$ cat config.mk
export PLATFORM = ihp-sg13g2
export DESIGN_NAME = uart_tx_core
export DESIGN_NICKNAME = d
export VERILOG_FILES = /design/src/rtl/uart_tx_core_pkg.sv /design/src/rtl/baud_tick_gen.sv /design/src/rtl/uart_tx_core.sv
export SDC_FILE = /design/constraint.sdc
export NUM_CORES = 1
export LEC_CHECK = 0
export ABC_AREA = 1
export BUFFER_PORTS_ARGS = -buffer_cell sg13g2_buf_1
export CAP_MARGIN = 0
export CORE_MARGIN = 20
export CORE_UTILIZATION = 62
export CTS_BUF_LIST = sg13g2_buf_8 sg13g2_buf_16
export DETAILED_ROUTE_END_ITERATION = 16
export MAX_ROUTING_LAYER = Metal4
export PLACE_DENSITY = 0.87
export RECOVER_POWER = 50
export SLEW_MARGIN = 20
export SYNTH_ARGS = -nofsm -noshare
export SYNTH_HDL_FRONTEND = slang
export SYNTH_SLANG_ARGS = --single-unit
$ cat constraint.sdc
create_clock -name clk -period 2.95 [get_ports clk]
set_input_delay 0.295 -clock clk [delete_from_list [all_inputs] [get_ports clk]]
set_output_delay 0.295 -clock clk [all_outputs]
set_load 0.01 [all_outputs]
$ cat src/rtl/uart_tx_core_pkg.sv
// -----------------------------------------------------------------------------
// uart_tx_core_pkg
// Shared UART definitions used by the transmit core and, later, the receive
// core. Holds the FSM state encoding, clock/baud constants, and the parity
// helper so both directions agree on the frame format.
//
// Contents:
//   uart_state_e      3-bit frame state encoding (IDLE/START/DATA/PARITY/STOP)
//   CLK_FREQ_HZ       system clock frequency
//   DEFAULT_BAUD_DIV  clocks per bit at the default baud rate
//   MAX_DATA_BITS     widest data field a frame may carry
//   BIT_IDX_W         width of the per-frame bit index
//   frame_parity()    even parity of a data word, optionally inverted to odd
// -----------------------------------------------------------------------------
package uart_tx_core_pkg;

    typedef enum logic [2:0] {
        ST_IDLE   = 3'd0,
        ST_START  = 3'd1,
        ST_DATA   = 3'd2,
        ST_PARITY = 3'd3,
        ST_STOP   = 3'd4
    } uart_state_e;

    localparam int CLK_FREQ_HZ       = 100_000_000;
    localparam int DEFAULT_BAUD_RATE = 115_200;
    // Integer division gives 868 clocks per bit (0.006 % rate error).
    localparam int DEFAULT_BAUD_DIV  = CLK_FREQ_HZ / DEFAULT_BAUD_RATE;

    localparam int MAX_DATA_BITS = 8;
    // Indexes data bits (0..7) and stop bits (0..1).
    localparam int BIT_IDX_W     = 3;

    // Unused upper bits of the data word must be zero so they do not
    // disturb the XOR reduction.
    function automatic logic frame_parity(input logic [MAX_DATA_BITS-1:0] data,
                                          input logic                     odd);
        return (^data) ^ odd;
    endfunction

endpackage

$ cat src/rtl/baud_tick_gen.sv
// -----------------------------------------------------------------------------
// baud_tick_gen
// Bit-period timer shared by the UART transmit and receive cores. Counts
// 0..DIV-1 while clear is low and strobes bit_end on the last count of each
// bit period. Holding clear high parks the counter at 0, so the first period
// after clear drops is always a full DIV clocks.
//
// Ports:
//   clk      in   system clock, rising-edge active
//   rst_n    in   asynchronous reset, active low
//   clear    in   synchronous clear; counter held at 0 while high
//   bit_end  out  one-cycle strobe on the final clock of a bit period
// -----------------------------------------------------------------------------
module baud_tick_gen #(
    parameter int DIV = 868
) (
    input  logic clk,
    input  logic rst_n,
    input  logic clear,
    output logic bit_end
);

    localparam int CNT_W = (DIV > 1) ? $clog2(DIV) : 1;
    localparam logic [CNT_W-1:0] LAST_COUNT = CNT_W'(DIV - 1);

    logic [CNT_W-1:0] count_q;

    // NOTE: sequential state uses non-blocking assignments so every flop
    // samples the pre-edge values of its neighbours, as real hardware does.
    always_ff @(posedge clk or negedge rst_n) begin
        if (!rst_n) begin
            count_q <= '0;
        end else if (clear || (count_q == LAST_COUNT)) begin
            count_q <= '0;
        end else begin
            count_q <= count_q + 1'b1;
        end
    end

    assign bit_end = !clear && (count_q == LAST_COUNT);

endmodule

$ cat src/rtl/uart_tx_core.sv
// -----------------------------------------------------------------------------
// uart_tx_core
// UART transmitter. Accepts one data word per valid/ready handshake and sends
// it as an asynchronous frame: start bit (0), DATA_BITS data bits LSB first,
// an optional parity bit, and STOP_BITS stop bits (1). Every bit lasts
// exactly BAUD_DIV clocks; the bit timer restarts on each accept.
//
// Parameters:
//   BAUD_DIV    clocks per bit (>= 2)
//   DATA_BITS   data bits per frame (5..8)
//   PARITY_EN   1 inserts a parity bit after the data
//   PARITY_ODD  1 selects odd parity, 0 even
//   STOP_BITS   1 or 2 stop bits
//
// Ports:
//   clk       in   system clock, rising-edge active
//   rst_n     in   asynchronous reset, active low
//   tx_data   in   word to send; sampled only on accept
//   tx_valid  in   upstream has a word
//   tx_ready  out  core can accept (IDLE)
//   tx_busy   out  frame in progress
//   tx_done   out  one-cycle pulse in the first IDLE cycle after a frame
//   uart_txd  out  serial line, idle high, driven from a flop
// -----------------------------------------------------------------------------
module uart_tx_core
    import uart_tx_core_pkg::*;
#(
    parameter int BAUD_DIV   = DEFAULT_BAUD_DIV,
    parameter int DATA_BITS  = 8,
    parameter int PARITY_EN  = 0,
    parameter int PARITY_ODD = 0,
    parameter int STOP_BITS  = 1
) (
    input  logic                 clk,
    input  logic                 rst_n,
    input  logic [DATA_BITS-1:0] tx_data,
    input  logic                 tx_valid,
    output logic                 tx_ready,
    output logic                 tx_busy,
    output logic                 tx_done,
    output logic                 uart_txd
);

    // ------------------------------------------------------------------
    // Parameter legality: stop elaboration on unsupported configurations.
    // ------------------------------------------------------------------
    if (BAUD_DIV < 2) begin : g_bad_baud_div
        $error("uart_tx_core: BAUD_DIV must be >= 2");
    end
    if ((DATA_BITS < 5) || (DATA_BITS > MAX_DATA_BITS)) begin : g_bad_data_bits
        $error("uart_tx_core: DATA_BITS must be in 5..8");
    end
    if ((PARITY_EN != 0) && (PARITY_EN != 1)) begin : g_bad_parity_en
        $error("uart_tx_core: PARITY_EN must be 0 or 1");
    end
    if ((PARITY_ODD != 0) && (PARITY_ODD != 1)) begin : g_bad_parity_odd
        $error("uart_tx_core: PARITY_ODD must be 0 or 1");
    end
    if ((STOP_BITS != 1) && (STOP_BITS != 2)) begin : g_bad_stop_bits
        $error("uart_tx_core: STOP_BITS must be 1 or 2");
    end

    localparam logic [BIT_IDX_W-1:0] LAST_DATA_IDX = BIT_IDX_W'(DATA_BITS - 1);
    localparam logic [BIT_IDX_W-1:0] LAST_STOP_IDX = BIT_IDX_W'(STOP_BITS - 1);
    localparam logic                 ODD_SEL       = (PARITY_ODD != 0);

    // ------------------------------------------------------------------
    // State and datapath registers
    // ------------------------------------------------------------------
    uart_state_e            state_q,   state_d;
    logic [DATA_BITS-1:0]   shreg_q,   shreg_d;
    logic [BIT_IDX_W-1:0]   bit_idx_q, bit_idx_d;
    logic                   parity_q,  parity_d;
    logic                   txd_q,     txd_d;
    logic                   done_q,    done_d;

    logic                   baud_clear;
    logic                   bit_end;
    logic [MAX_DATA_BITS-1:0] data_ext;

    // Zero-extend the input word so parity works for any DATA_BITS.
    always_comb begin
        data_ext                = '0;
        data_ext[DATA_BITS-1:0] = tx_data;
    end

    // The timer is held in clear for the whole IDLE state, which covers the
    // accept cycle: the start bit therefore always begins at count 0.
    baud_tick_gen #(
        .DIV (BAUD_DIV)
    ) u_baud_tick_gen (
        .clk     (clk),
        .rst_n   (rst_n),
        .clear   (baud_clear),
        .bit_end (bit_end)
    );

    // ------------------------------------------------------------------
    // Next-state and next-output logic
    // ------------------------------------------------------------------
    // NOTE: every signal driven here gets a default first, so no path can
    // leave it unassigned and infer a latch.
    always_comb begin
        state_d    = state_q;
        shreg_d    = shreg_q;
        bit_idx_d  = bit_idx_q;
        parity_d   = parity_q;
        txd_d      = txd_q;
        done_d     = 1'b0;
        baud_clear = 1'b0;

        unique case (state_q)
            ST_IDLE: begin
                baud_clear = 1'b1;
                txd_d      = 1'b1;
                if (tx_valid) begin
                    state_d   = ST_START;
                    shreg_d   = tx_data;
                    parity_d  = frame_parity(data_ext, ODD_SEL);
                    bit_idx_d = '0;
                    txd_d     = 1'b0;
                end
            end

            ST_START: begin
                if (bit_end) begin
                    state_d   = ST_DATA;
                    bit_idx_d = '0;
                    txd_d     = shreg_q[0];
                    shreg_d   = shreg_q >> 1;
                end
            end

            ST_DATA: begin
                if (bit_end) begin
                    if (bit_idx_q == LAST_DATA_IDX) begin
                        bit_idx_d = '0;
                        if (PARITY_EN != 0) begin
                            state_d = ST_PARITY;
                            txd_d   = parity_q;
                        end else begin
                            state_d = ST_STOP;
                            txd_d   = 1'b1;
                        end
                    end else begin
                        bit_idx_d = bit_idx_q + 3'd1;
                        txd_d     = shreg_q[0];
                        shreg_d   = shreg_q >> 1;
                    end
                end
            end

            ST_PARITY: begin
                if (bit_end) begin
                    state_d   = ST_STOP;
                    bit_idx_d = '0;
                    txd_d     = 1'b1;
                end
            end

            ST_STOP: begin
                txd_d = 1'b1;
                if (bit_end) begin
                    if (bit_idx_q == LAST_STOP_IDX) begin
                        state_d   = ST_IDLE;
                        bit_idx_d = '0;
                        done_d    = 1'b1;
                    end else begin
                        bit_idx_d = bit_idx_q + 3'd1;
                    end
                end
            end

            default: begin
                state_d   = ST_IDLE;
                bit_idx_d = '0;
                txd_d     = 1'b1;
            end
        endcase
    end

    // ------------------------------------------------------------------
    // Registers
    // ------------------------------------------------------------------
    // NOTE: the shift register and parity flop are reset along with the
    // control state; they are few bits and a known value keeps the line
    // and simulation deterministic after reset.
    always_ff @(posedge clk or negedge rst_n) begin
        if (!rst_n) begin
            state_q   <= ST_IDLE;
            shreg_q   <= '0;
            bit_idx_q <= '0;
            parity_q  <= 1'b0;
            txd_q     <= 1'b1;
            done_q    <= 1'b0;
        end else begin
            state_q   <= state_d;
            shreg_q   <= shreg_d;
            bit_idx_q <= bit_idx_d;
            parity_q  <= parity_d;
            txd_q     <= txd_d;
            done_q    <= done_d;
        end
    end

    // ------------------------------------------------------------------
    // Outputs
    // ------------------------------------------------------------------
    assign tx_ready = (state_q == ST_IDLE);
    assign tx_busy  = (state_q != ST_IDLE);
    assign tx_done  = done_q;
    assign uart_txd = txd_q;

endmodule

-- Yosys cells after proc, flatten, opt, wreduce, memory -nomap -nowiden
Index checks and enable logic that the tools add are counted.
- register bits: 26
- input port bits: 11
- output and inout port bits: 4
- word-level logic and storage cells: 66
- add/subtract/negate cells: 2
- equal/unequal tests: 15
- mux-type cells: 31
- reduce and logical (&&, ||, !) cells: 12
- operator list (cell ; number):
    2-to-1 mux 3 bit ; 13
    2-to-1 mux 8 bit ; 4
    case mux 8 bit (3 select lines) ; 1
    inequality test 2 bit, second input constant ; 8
    case mux 3 bit (5 select lines) ; 1
    case mux 3 bit (4 select lines) ; 1
    adder 10 x 1 -> 10 bit, second input constant ; 1
    == test 10 bit, second input constant ; 1
    2-to-1 mux 10 bit ; 1
    2-to-1 mux 1 bit ; 9
    AND reduction 7 bit ; 1
    == test 3 x 2 -> 1 bit, second input constant ; 2
    == test 3 bit, second input constant ; 2
    logical NOT 3 bit ; 2
    nonzero test 3 bit ; 2
    AND reduction 5 bit ; 1
    case mux 1 bit (4 select lines) ; 1
    AND reduction 4 bit ; 1
    adder 3 x 1 -> 3 bit, second input constant ; 1
    == test 3 x 1 -> 1 bit, second input constant ; 1
    AND reduction 3 bit ; 1
    inequality test 2 x 1 -> 1 bit, second input constant ; 1
    OR reduction 2 bit ; 1
    logical AND 1 bit ; 1
    other kinds (2) ; 2

-- Depth between registers and ports, before layout
Gate-level depths: netlist (run 1).
- word-level depth: 6
- depth in mapped cells: 11
- depth with buffers taken out: 10

-- Modules after synthesis
From an unflattened synthesis (run 1), not the netlist that was laid out.
- cells, all modules: 186
- area total of the unflattened synthesis: 2581.9 um^2
- by module, submodules not included (module ; instances ; cells each ; area each (um^2) ; seq. area each (um^2)):
    uart_tx_core ; 1 ; 132 ; 1723.7 ; 783.8
    baud_tick_gen ; 1 ; 54 ; 858.2 ; 489.9

-- Worst setup path before layout (run 1)
No wires, ideal clock.
- path type: reg-to-reg
- start: register state_q[2]
- end: register shreg_q[0]
- arrival: 860 ps
- required time: 2823 ps
- path slack: 1964 ps
- stages on the path, launching flop included: 10
- path buffers: 1
- cell sequence: dfrbpq_1 -> inv_1 -> nand2_1 -> nor2_2 -> inv_2 -> nor2_2 -> a21oi_1 -> nand2_2 -> buf_8 -> o21ai_1
- longest elaborated chain between the ends: 6
- elaborated cells on any way between the ends: 13
- ends and longest elaborated chain (what ; RTL line ; source):
    start: declaration ; uart_tx_core.sv:70 ; uart_state_e state_q, state_d;
    start signal: assignment ; uart_tx_core.sv:197 ; state_q <= state_d;
    logical NOT 3 bit (*) ; -- ;
    net tx_ready ; uart_tx_core.sv:38 ; output logic tx_ready,
    2-to-1 mux 1 bit ; uart_tx_core.sv:112 ; unique case (state_q)
    logical NOT 1 bit ; baud_tick_gen.sv:40 ; assign bit_end = !clear && (count_q == LAST_COUNT);
    logical AND 1 bit ; baud_tick_gen.sv:40 ;
    inequality test 2 bit (no source line) ; -- ;
    AND reduction 5 bit (no source line) ; -- ;
    end signal: assignment ; uart_tx_core.sv:198 ; shreg_q <= shreg_d;
    end: declaration ; uart_tx_core.sv:71 ; logic [DATA_BITS-1:0] shreg_q, shreg_d;
The timed path passes the listed nets; every way through them passes the cells marked *.
A chain may end at the register's enable or synchronous reset.

-- Worst setup path after layout (run 1)
- start: register state_q[2]
- end: register shreg_q[3]
- longest elaborated chain between the ends: 6
- elaborated cells on any way between the ends: 13
- ends and longest elaborated chain (what ; RTL line):
    logical NOT 3 bit ; --
    2-to-1 mux 1 bit ; uart_tx_core.sv:112
    logical NOT 1 bit ; baud_tick_gen.sv:40
    logical AND 1 bit ; baud_tick_gen.sv:40
    inequality test 2 bit (no source line) ; --
    AND reduction 5 bit (no source line) ; --
Several ways; a longest one is shown, not always the timed one.

==> reports/qor.yml, run 1 <==
post-route-drc-count: 0
gr-total-overflow: 0
post_synthesis_area_per_instance_um2: 15.2
worst_setup_hold_path_clk_slew_ns: 0.03
cts-resized-gates: 0
die-area_mm2: 0.0105
placement_rows: 15
io_buffers: 14
clock-skew-final_ns: 0.00142
wire_length_per_cell_after_detailed_routing_um: 19.1
ioPinCount: 15
design_power_total_mw: 1.31
final.min_clock_period_ns: 1.30
detail-route-antenna-nets: 0
tap_cells: 0
final.setup.tns_ns: 0
endpoint_kind: "flop"
synth.lib_cells_used.distinct: 22
drive_above_1_share_pct: 9.78
placed_cells: 177
drt_wl_total_um: 3510
number_of_storage_elements_in_the_synthesis_netlist: 26
ctsHtreeMaxLevel: 2
timing.max_slew.rel_slack_pct: 90.3
synth_cells: 159
drt-pass1-iter-count: 4
outcome: "finished, final reports clean"
holdWs_ns: 0.270
cts_tree: "built"
vias: 1066
seqPwrFrac_pct: 53.9
startpoint_type: "flop"
area.growth.synth_to_final_pct: 9.38
swShare_pct: 29.5
grt.total_usage_pct: 7.14
critical_path_class: "reg2reg"
total_inserted_antenna_cells: 0
power.internal_mw: 0.924
rsz0062_at_grt: "false"
die_height_um: 102
synth_area_mm2: 0.00242
largest_net_degree_at_the_start_of_global_routing: 9
cts-hold-fix-buffers: 0
comb_power_share_pct: 30.1
setup_viol_count_final: 0
synthesis.yosys.warnings: 1
drv.max_cap_violation_count: 0
final.period_utilization_pct: 44.2
dp.final_hpwl_um: 2820
total_switching_power_mw: 0.386
first_global_vias: 1109
critical_path_arrival_ns: 1.31
worst-path-max-fanout: 8
start_util_pct: 68.9
cts_max_path_buffers: 2
post-place-ws_ns: 1.74
synth_net_count: 170
worst_ep_required_time_ns: 2.96
power_density_mw_per_mm2: 495
setup_slack_ns: 1.65
chipWidth_um: 102
fanout_violations: 0
cts_inserted_buffers: 5
design.final.nets: 195
grt_pass1_wl_um: 6050
clock.fmax_mhz: 767
finalMaxSlewViolations: 0
final-hold-violation-count: 0
power.static_leakage_nw: 67.9
clockRootBuffer: "buf_8"
vdd_drop_max_uv: 2790
antenna_violations_before_repair: 0
clkSinkCount: 26
drtIter0Drc: 60
layout.cells.non_filler: 184
synth-seq-area-share_pct: 52.7
tightest_slew_ns: 0.243
min-delay-path-class: "reg2reg"
design.core.area_mm2: 0.00351
worst_skew_pair_latency_ns: 0.14
drt-vias-per-instance: 5.79
gp_congestion: 0.607
cts_setup_buffers: 0
clockPowerShare_pct: 16.0
-- metrics by stage --
stage	area, um^2	util (%)
after floorplan	2420	-
after global placement	2530	72.1
after detailed placement	2530	72.1
after CTS	2660	75.8
after global routing	2650	75.3
final	2650	75.3
-- per-layer routing --
metal	part of all wire (%)	wire, um	up-vias	track usage (%)
Metal3	43	1510	17	7.87
Metal1	-	-	585	-
Metal4	2.5	88	0	0
Metal2	55	1920	464	13.3
Metal5	0	0	-	-
-- cell type report --
class | count | area (um^2)
clock inverter | 2 | 10.9
multi-input combinational | 109 | 965
clock buffer | 5 | 118
inverter | 22 | 132
sequential | 26 | 1270
timing repair buffer | 20 | 145
fill | 159 | 865
-- cell usage after synthesis --
master     n  area, um^2
a21oi_1    4        36.3
buf_2      1        9.07
buf_8      1        23.6
dfrbpq_1  26        1270
inv_1     17        92.5
inv_2      4        29.0
inv_4      1        10.9
nand2_1   27         196
nand2_2    3        32.7
nand2b_1   9        81.6
nand2b_2   1        14.5
nand3_1    8        72.6
nand3b_1   2        25.4
nand4_1    3        32.7
nor2_1    14         102
nor2_2     4        43.5
nor3_1     8        72.6
nor3_2     2        32.7
nor4_1     1        10.9
nor4_2     1        21.8
o21ai_1   21         191
xnor2_1    1        14.5
-- worst max-delay path: stages, from the launching register on --
cell and delay [ns]:
dfrbpq_1 0.20, inv_1 0.07, nand2_1 0.09, nor2_1 0.17
inv_2 0.08, nor2_2 0.06, a21oi_1 0.07, nand2_2 0.11
buf_1 0.18, nand2_1 0.09, o21ai_1 0.05
-- placed cells by master, fill, tap and decap left out --
cell,synthesis,routed
nor3_1,8,9
nand2_2,3,2
nand4_1,3,3
nor2_1,14,15
buf_8,1,5
nor4_2,1,1
nor4_1,1,1
nand2b_2,1,1
o21ai_1,21,21
nor2_2,4,3
nand2b_1,9,9
nand3b_1,2,2
nor3_2,2,1
inv_4,1,1
xnor2_1,1,1
inv_2,4,4
dfrbpq_1,26,26
nand2_1,27,28
nand3_1,8,8
inv_1,17,19
a21oi_1,4,4
buf_1,0,20
-- sequential cells by signal, summed over array words and instances (netlist names) --
signal and flops:
u_baud_tick_gen.count_q 10, shreg_q 8, bit_idx_q 3, state_q 3
tx_done 1, uart_txd 1
-- power by group through the flow --
stage | Sequential, mW | Combinational (mW) | Clock (mW)
2_1_floorplan | 0.698 | 0.332 | 0
3_3_place_gp | 0.707 | 0.381 | 0
3_5_place_dp | 0.711 | 0.397 | 0
4_1_cts | 0.707 | 0.398 | 0.214
5_1_grt | 0.715 | 0.452 | 0.224
6_report | 0.706 | 0.394 | 0.210
-- path summary, 6_finish.rpt --
check | from | to | slack (ns) | cells past startpoint
setup reg to reg | state_q[2] | shreg_q[3] | 1.65 | 10
max in group asynchronous | rst_n | u_baud_tick_gen.count_q[2] | 1.94 | 3
hold / removal | u_baud_tick_gen.count_q[0] | u_baud_tick_gen.count_q[0] | 0.27 | 1
min in group asynchronous | rst_n | shreg_q[3] | 0.48 | 1
hold reg to reg | u_baud_tick_gen.count_q[0] | u_baud_tick_gen.count_q[0] | 0.27 | 1
setup / recovery | state_q[2] | shreg_q[3] | 1.65 | 10
-- cells by family after synthesis --
family                 Yosys count  share of synthesized area (%)
AND/OR/NAND/NOR                 83                           30.5
XOR/XNOR                         1                          0.600
buffers and inverters           24                           6.83
flip-flops                      26                           52.7
AO/OA/AOI/OAI                   25                           9.38
No activity file was read; power rests on OpenSTA's default activity.
==> run 2: changes to the inputs <==
--- a/config.mk
+++ b/config.mk
@@ -9,11 +9,11 @@
 export BUFFER_PORTS_ARGS = -buffer_cell sg13g2_buf_1
 export CAP_MARGIN = 0
 export CORE_MARGIN = 20
-export CORE_UTILIZATION = 62
+export CORE_UTILIZATION = 52
 export CTS_BUF_LIST = sg13g2_buf_8 sg13g2_buf_16
 export DETAILED_ROUTE_END_ITERATION = 16
 export MAX_ROUTING_LAYER = Metal4
-export PLACE_DENSITY = 0.87
+export PLACE_DENSITY = 0.78
 export RECOVER_POWER = 50
 export SLEW_MARGIN = 20
 export SYNTH_ARGS = -nofsm -noshare
==> constraint.sdc (replaced) <==
create_clock -name clk -period 1.13 [get_ports clk]
set_input_delay 0.113 -clock clk [delete_from_list [all_inputs] [get_ports clk]]
set_output_delay 0.113 -clock clk [all_outputs]
set_load 0.01 [all_outputs]
==> reports/qor.yml, run 2 (same netlist as run 1, synthesis figures left out) <==
largest_net_degree_at_the_start_of_global_routing: 9
layout.cell_area.non_filler_mm2: 0.00276
worst_ep_required_time_ns: 1.14
drt-pass1-iter-count: 6
critical_path_arrival_ns: 1.04
cts_max_path_buffers: 2
tightest_slew_ns: 0.223
post-route-drc-count: 0
mostFrequentLayoutCells: "nand2_1 (26), dfrbpq_1 (26), buf_1 (26), o21ai_1 (21), inv_1 (18)"
ioPinCount: 15
first_global_vias: 1149
detail-route-antenna-nets: 0
largest_register: "u_baud_tick_gen.count_q"
start_util_pct: 55.6
worst_skew_pair_latency_ns: 0.14
final-hold-violation-count: 0
cts_tree: "built"
drtIter0Drc: 40
ctsHtreeMaxLevel: 2
final.setup.tns_ns: 0
gr-total-overflow: 0
clockRootBuffer: "buf_8"
final.min_clock_period_ns: 1.03
area.growth.synth_to_final_pct: 14.0
clkSinkCount: 26
wire_length_per_cell_after_detailed_routing_um: 19.9
drt_wl_total_um: 3860
gp_congestion: 0.608
timing.hold.worst_path_depth: 3
tap_cells: 0
fillerInstances: 236
drive_above_1_share_pct: 14.4
power.internal_mw: 2.50
top_registers: "u_baud_tick_gen.count_q (10), shreg_q (8)"
power_density_mw_per_mm2: 1290
min-delay-path-class: "in2reg"
endpoint_kind: "flop"
drv.max_cap_violation_count: 0
grt_pass1_wl_um: 6540
placed_cells: 184
vias: 1119
total_inserted_antenna_cells: 0
placed_cell_area_mm2: 0.00259
antenna_violations_before_repair: 0
drt-vias-per-instance: 5.77
setup_viol_count_final: 0
dp.final_hpwl_um: 3080
power.static_leakage_nw: 112
io_buffers: 14
swShare_pct: 29.9
worst_setup_hold_path_clk_slew_ns: 0.03
comb_power_share_pct: 32.8
fanout_violations: 0
vdd_drop_max_uv: 16200
clock.fmax_mhz: 973
clockPowerShare_pct: 15.4
die_height_um: 108
post-place-ws_ns: 0.00135
final.period_utilization_pct: 91.0
layout.cells.non_filler: 194
die-area_mm2: 0.0117
cts_inserted_buffers: 5
timing.max_slew.rel_slack_pct: 91.1
ff2ff_path_depth: 10
critical_path_class: "reg2reg"
total_switching_power_mw: 1.06
holdWs_ns: 0.141
seqPwrFrac_pct: 51.8
setup_slack_ns: 0.102
design_power_total_mw: 3.57
worst-path-max-fanout: 8
grt.total_usage_pct: 6.87
clock-skew-final_ns: 0.00293
largest_reg_flops: 10
placement_rows: 17
design.final.nets: 205
finalMaxSlewViolations: 0
startpoint_type: "flop"
outcome: "finished, final reports clean"
cts-hold-fix-buffers: 0
design.core.area_mm2: 0.00435
final_core_utilization_pct: 63.4
chipWidth_um: 108
run 2: final timing paths:
path,slack [ns],endpoint,startpoint
worst max-delay path,0.10,shreg_q[5],state_q[2]
worst min-delay path,0.14,shreg_q[7],tx_data[7]
worst max register to register,0.10,shreg_q[5],state_q[2]
worst min register to register,0.29,u_baud_tick_gen.count_q[0],u_baud_tick_gen.count_q[0]
max in group asynchronous,0.55,u_baud_tick_gen.count_q[0],rst_n
min in group asynchronous,0.29,shreg_q[4],rst_n
run 2: what timing repair did:
| action | in CTS | in global routing |
|---|---|---|
| setup buffers | 0 | 3 |
| hold endpoints to repair | 0 | 0 |
| setup endpoints to repair | 1 | 11 |
| gates resized for setup | 1 | 5 |
| pin swaps | 0 | 1 |
run 2: worst max-delay path, stage by stage (launching register included):
cell and delay, ns:
dfrbpq_1 0.20, inv_1 0.08, nand2_2 0.07, nor2_2 0.07, inv_2 0.05, nor2_2 0.07
a21oi_2 0.05, nand2_2 0.07, buf_4 0.12, nand2_1 0.06, o21ai_1 0.05
run 2: final cells by class:
cell class | instances | area [um^2] | area share, %
sequential | 26 | 1270 | 46.2
multi-input combinational | 109 | 989 | 35.9
timing repair buffer | 30 | 230 | 8.36
inverter | 22 | 134 | 4.87
clock buffer | 5 | 118 | 4.28
clock inverter | 2 | 10.9 | 0.395
run 2: routing by layer:
metal / GRT usage [%] / vias to the layer above / wire length, um
Metal1: - / 611 / -
Metal2: 12.7 / 493 / 2130
Metal3: 7.62 / 15 / 1670
Metal4: 0 / 0 / 63
Metal5: - / - / 0
run 2: power groups by stage:
stage / clock network, mW / registers (mW) / logic, mW
finish: 0.550 / 1.85 / 1.17
global route: 0.597 / 1.87 / 1.33
CTS: 0.561 / 1.85 / 1.13
detailed placement: 0 / 1.86 / 1.12
global placement: 0 / 1.85 / 1.06
floorplan: 0 / 1.82 / 0.866
==> run 3: changes to the inputs <==
--- a/config.mk
+++ b/config.mk
@@ -10,7 +10,6 @@
 export CAP_MARGIN = 0
 export CORE_MARGIN = 20
 export CORE_UTILIZATION = 52
-export CTS_BUF_LIST = sg13g2_buf_8 sg13g2_buf_16
 export DETAILED_ROUTE_END_ITERATION = 16
 export MAX_ROUTING_LAYER = Metal4
 export PLACE_DENSITY = 0.78
==> reports/qor.yml, run 3 (same netlist as run 1, synthesis figures left out) <==
power_density_mw_per_mm2: 1220
critical_path_arrival_ns: 1.12
swShare_pct: 31.5
largest_net_degree_at_the_start_of_global_routing: 9
placement_rows: 17
clock-skew-final_ns: 0.0116
first_global_vias: 1150
cts_inserted_buffers: 5
finalMaxSlewViolations: 0
final.min_clock_period_ns: 1.04
mostFrequentLayoutCells: "nand2_1 (26), buf_1 (26), dfrbpq_1 (23), o21ai_1 (21), inv_1 (18)"
die-area_mm2: 0.0117
post-route-drc-count: 0
min-delay-path-class: "in2reg"
timing.critical_path.cells: "inv_1 > nand2_2 > nor2_2 > inv_2 > nor2_2 > a21oi_2 > nand2_2 > buf_4 > nand2_1 > o21ai_1"
tightest_slew_ns: 0.225
drt-pass1-iter-count: 4
design.final.nets: 205
setup_viol_count_final: 0
critical_path_class: "reg2reg"
final.setup.tns_ns: 0
area.growth.synth_to_final_pct: 11.2
ctsHtreeMaxLevel: 2
drt-vias-per-instance: 5.66
design_power_total_mw: 3.29
timing.max_slew.rel_slack_pct: 91.0
clock.fmax_mhz: 958
drt_wl_total_um: 3860
largest_reg_flops: 10
design.core.area_mm2: 0.00435
start_util_pct: 55.6
worst_skew_pair_latency_ns: 0.21
ioPinCount: 15
total_inserted_antenna_cells: 0
dr_wl_metal4_um: 86
wire_length_per_cell_after_detailed_routing_um: 19.9
clockPowerShare_pct: 8.7
top_signal_layer_used: "Metal4"
routedLengthmetal2_um: 2100
slowest_stage: "dfrbpq_2"
vias: 1099
power.static_leakage_nw: 113
layout.cell_area.non_filler_mm2: 0.00269
timing.hold.worst_path_depth: 3
final.period_utilization_pct: 92.4
fillerInstances: 244
worst_ep_required_time_ns: 1.21
dp.final_hpwl_um: 3080
worst_setup_hold_path_clk_slew_ns: 0.08
drtIter0Drc: 37
cts_max_path_buffers: 2
final-hold-violation-count: 0
seqPwrFrac_pct: 55.8
drv.max_cap_violation_count: 0
placed_cell_area_mm2: 0.00259
endpoint_kind: "flop"
grt.total_usage_pct: 6.83
die_height_um: 108
top_registers: "u_baud_tick_gen.count_q (10), shreg_q (8)"
detail-route-antenna-nets: 0
grt_pass1_wl_um: 6470
clkSinkCount: 26
fanout_violations: 0
largest_register: "u_baud_tick_gen.count_q"
cts_tree: "built"
vdd_drop_max_uv: 16200
length_of_routed_metal3_wiring_um: 1670
startpoint_type: "flop"
antenna_violations_before_repair: 0
tap_cells: 0
drive_above_1_share_pct: 16.0
chipWidth_um: 108
cts-hold-fix-buffers: 0
gp_congestion: 0.608
comb_power_share_pct: 35.5
worst-path-max-fanout: 8
power.internal_mw: 2.25
ff2ff_path_depth: 10
clockRootBuffer: "buf_2"
outcome: "finished, final reports clean"
gr-total-overflow: 0
cpPeakStageDelay_ns: 0.22
total_switching_power_mw: 1.04
io_buffers: 14
## run 3: power by group through the flow
stage          logic, mW  clock network, mW  registers, mW
2_1_floorplan      0.866                  0           1.82
3_3_place_gp        1.06                  0           1.85
3_5_place_dp        1.12                  0           1.86
4_1_cts             1.12              0.292           1.83
5_1_grt             1.33              0.330           1.86
6_report            1.17              0.287           1.84
## run 3: worst paths after layout
check,start,to,slack [ns]
max in group asynchronous,rst_n,bit_idx_q[1],0.61
worst max register to register,state_q[2],shreg_q[5],0.09
worst max-delay path,state_q[2],shreg_q[5],0.09
worst min register to register,u_baud_tick_gen.count_q[0],u_baud_tick_gen.count_q[0],0.30
worst min-delay path,tx_data[7],shreg_q[7],0.06
min in group asynchronous,rst_n,shreg_q[4],0.22
## run 3: cell type report
class | instances | area (um^2) | share of cell area [%]
multi-input cells | 109 | 989 | 36.8
repair buffers | 30 | 230 | 8.57
inverters | 22 | 134 | 4.99
clock buffers | 5 | 45.4 | 1.69
flip-flops and latches | 26 | 1280 | 47.6
clock inverters | 2 | 10.9 | 0.405
## run 3: repair_timing
action	in CTS	in global routing
setup buffers	0	3
gates cloned	0	0
endpoints found under the setup margin	1	12
pin swaps	0	1
gates resized for setup	1	8
## run 3: layer usage
| layer | track usage [%] | vias up |
|---|---|---|
| Metal4 | 0 | 0 |
| Metal1 | - | 606 |
| Metal3 | 7.62 | 12 |
| Metal5 | - | - |
| Metal2 | 12.6 | 481 |
## run 3: critical path, delay by kind of cell, from the launching register on
kind | cells | cell delay, ns
simple gates | 5 | 0.35
flops | 1 | 0.22
buf+inv | 3 | 0.24
compound gates | 2 | 0.11
## run 3: through the flow
| step | util [%] | hold slack [ns] | cells | setup slack, ns |
|---|---|---|---|---|
| floorplan | - | 0.210 | 159 | 0.144 |
| global route | 61.8 | 0.0753 | 194 | -0.00805 |
| CTS | 60.8 | 0.0596 | 191 | 0.0145 |
| detailed placement | 59.4 | 0.283 | 184 | 0.00135 |
| finish | 61.8 | 0.0625 | 194 | 0.0859 |
| global placement | 59.4 | 0.269 | 184 | 0.0567 |
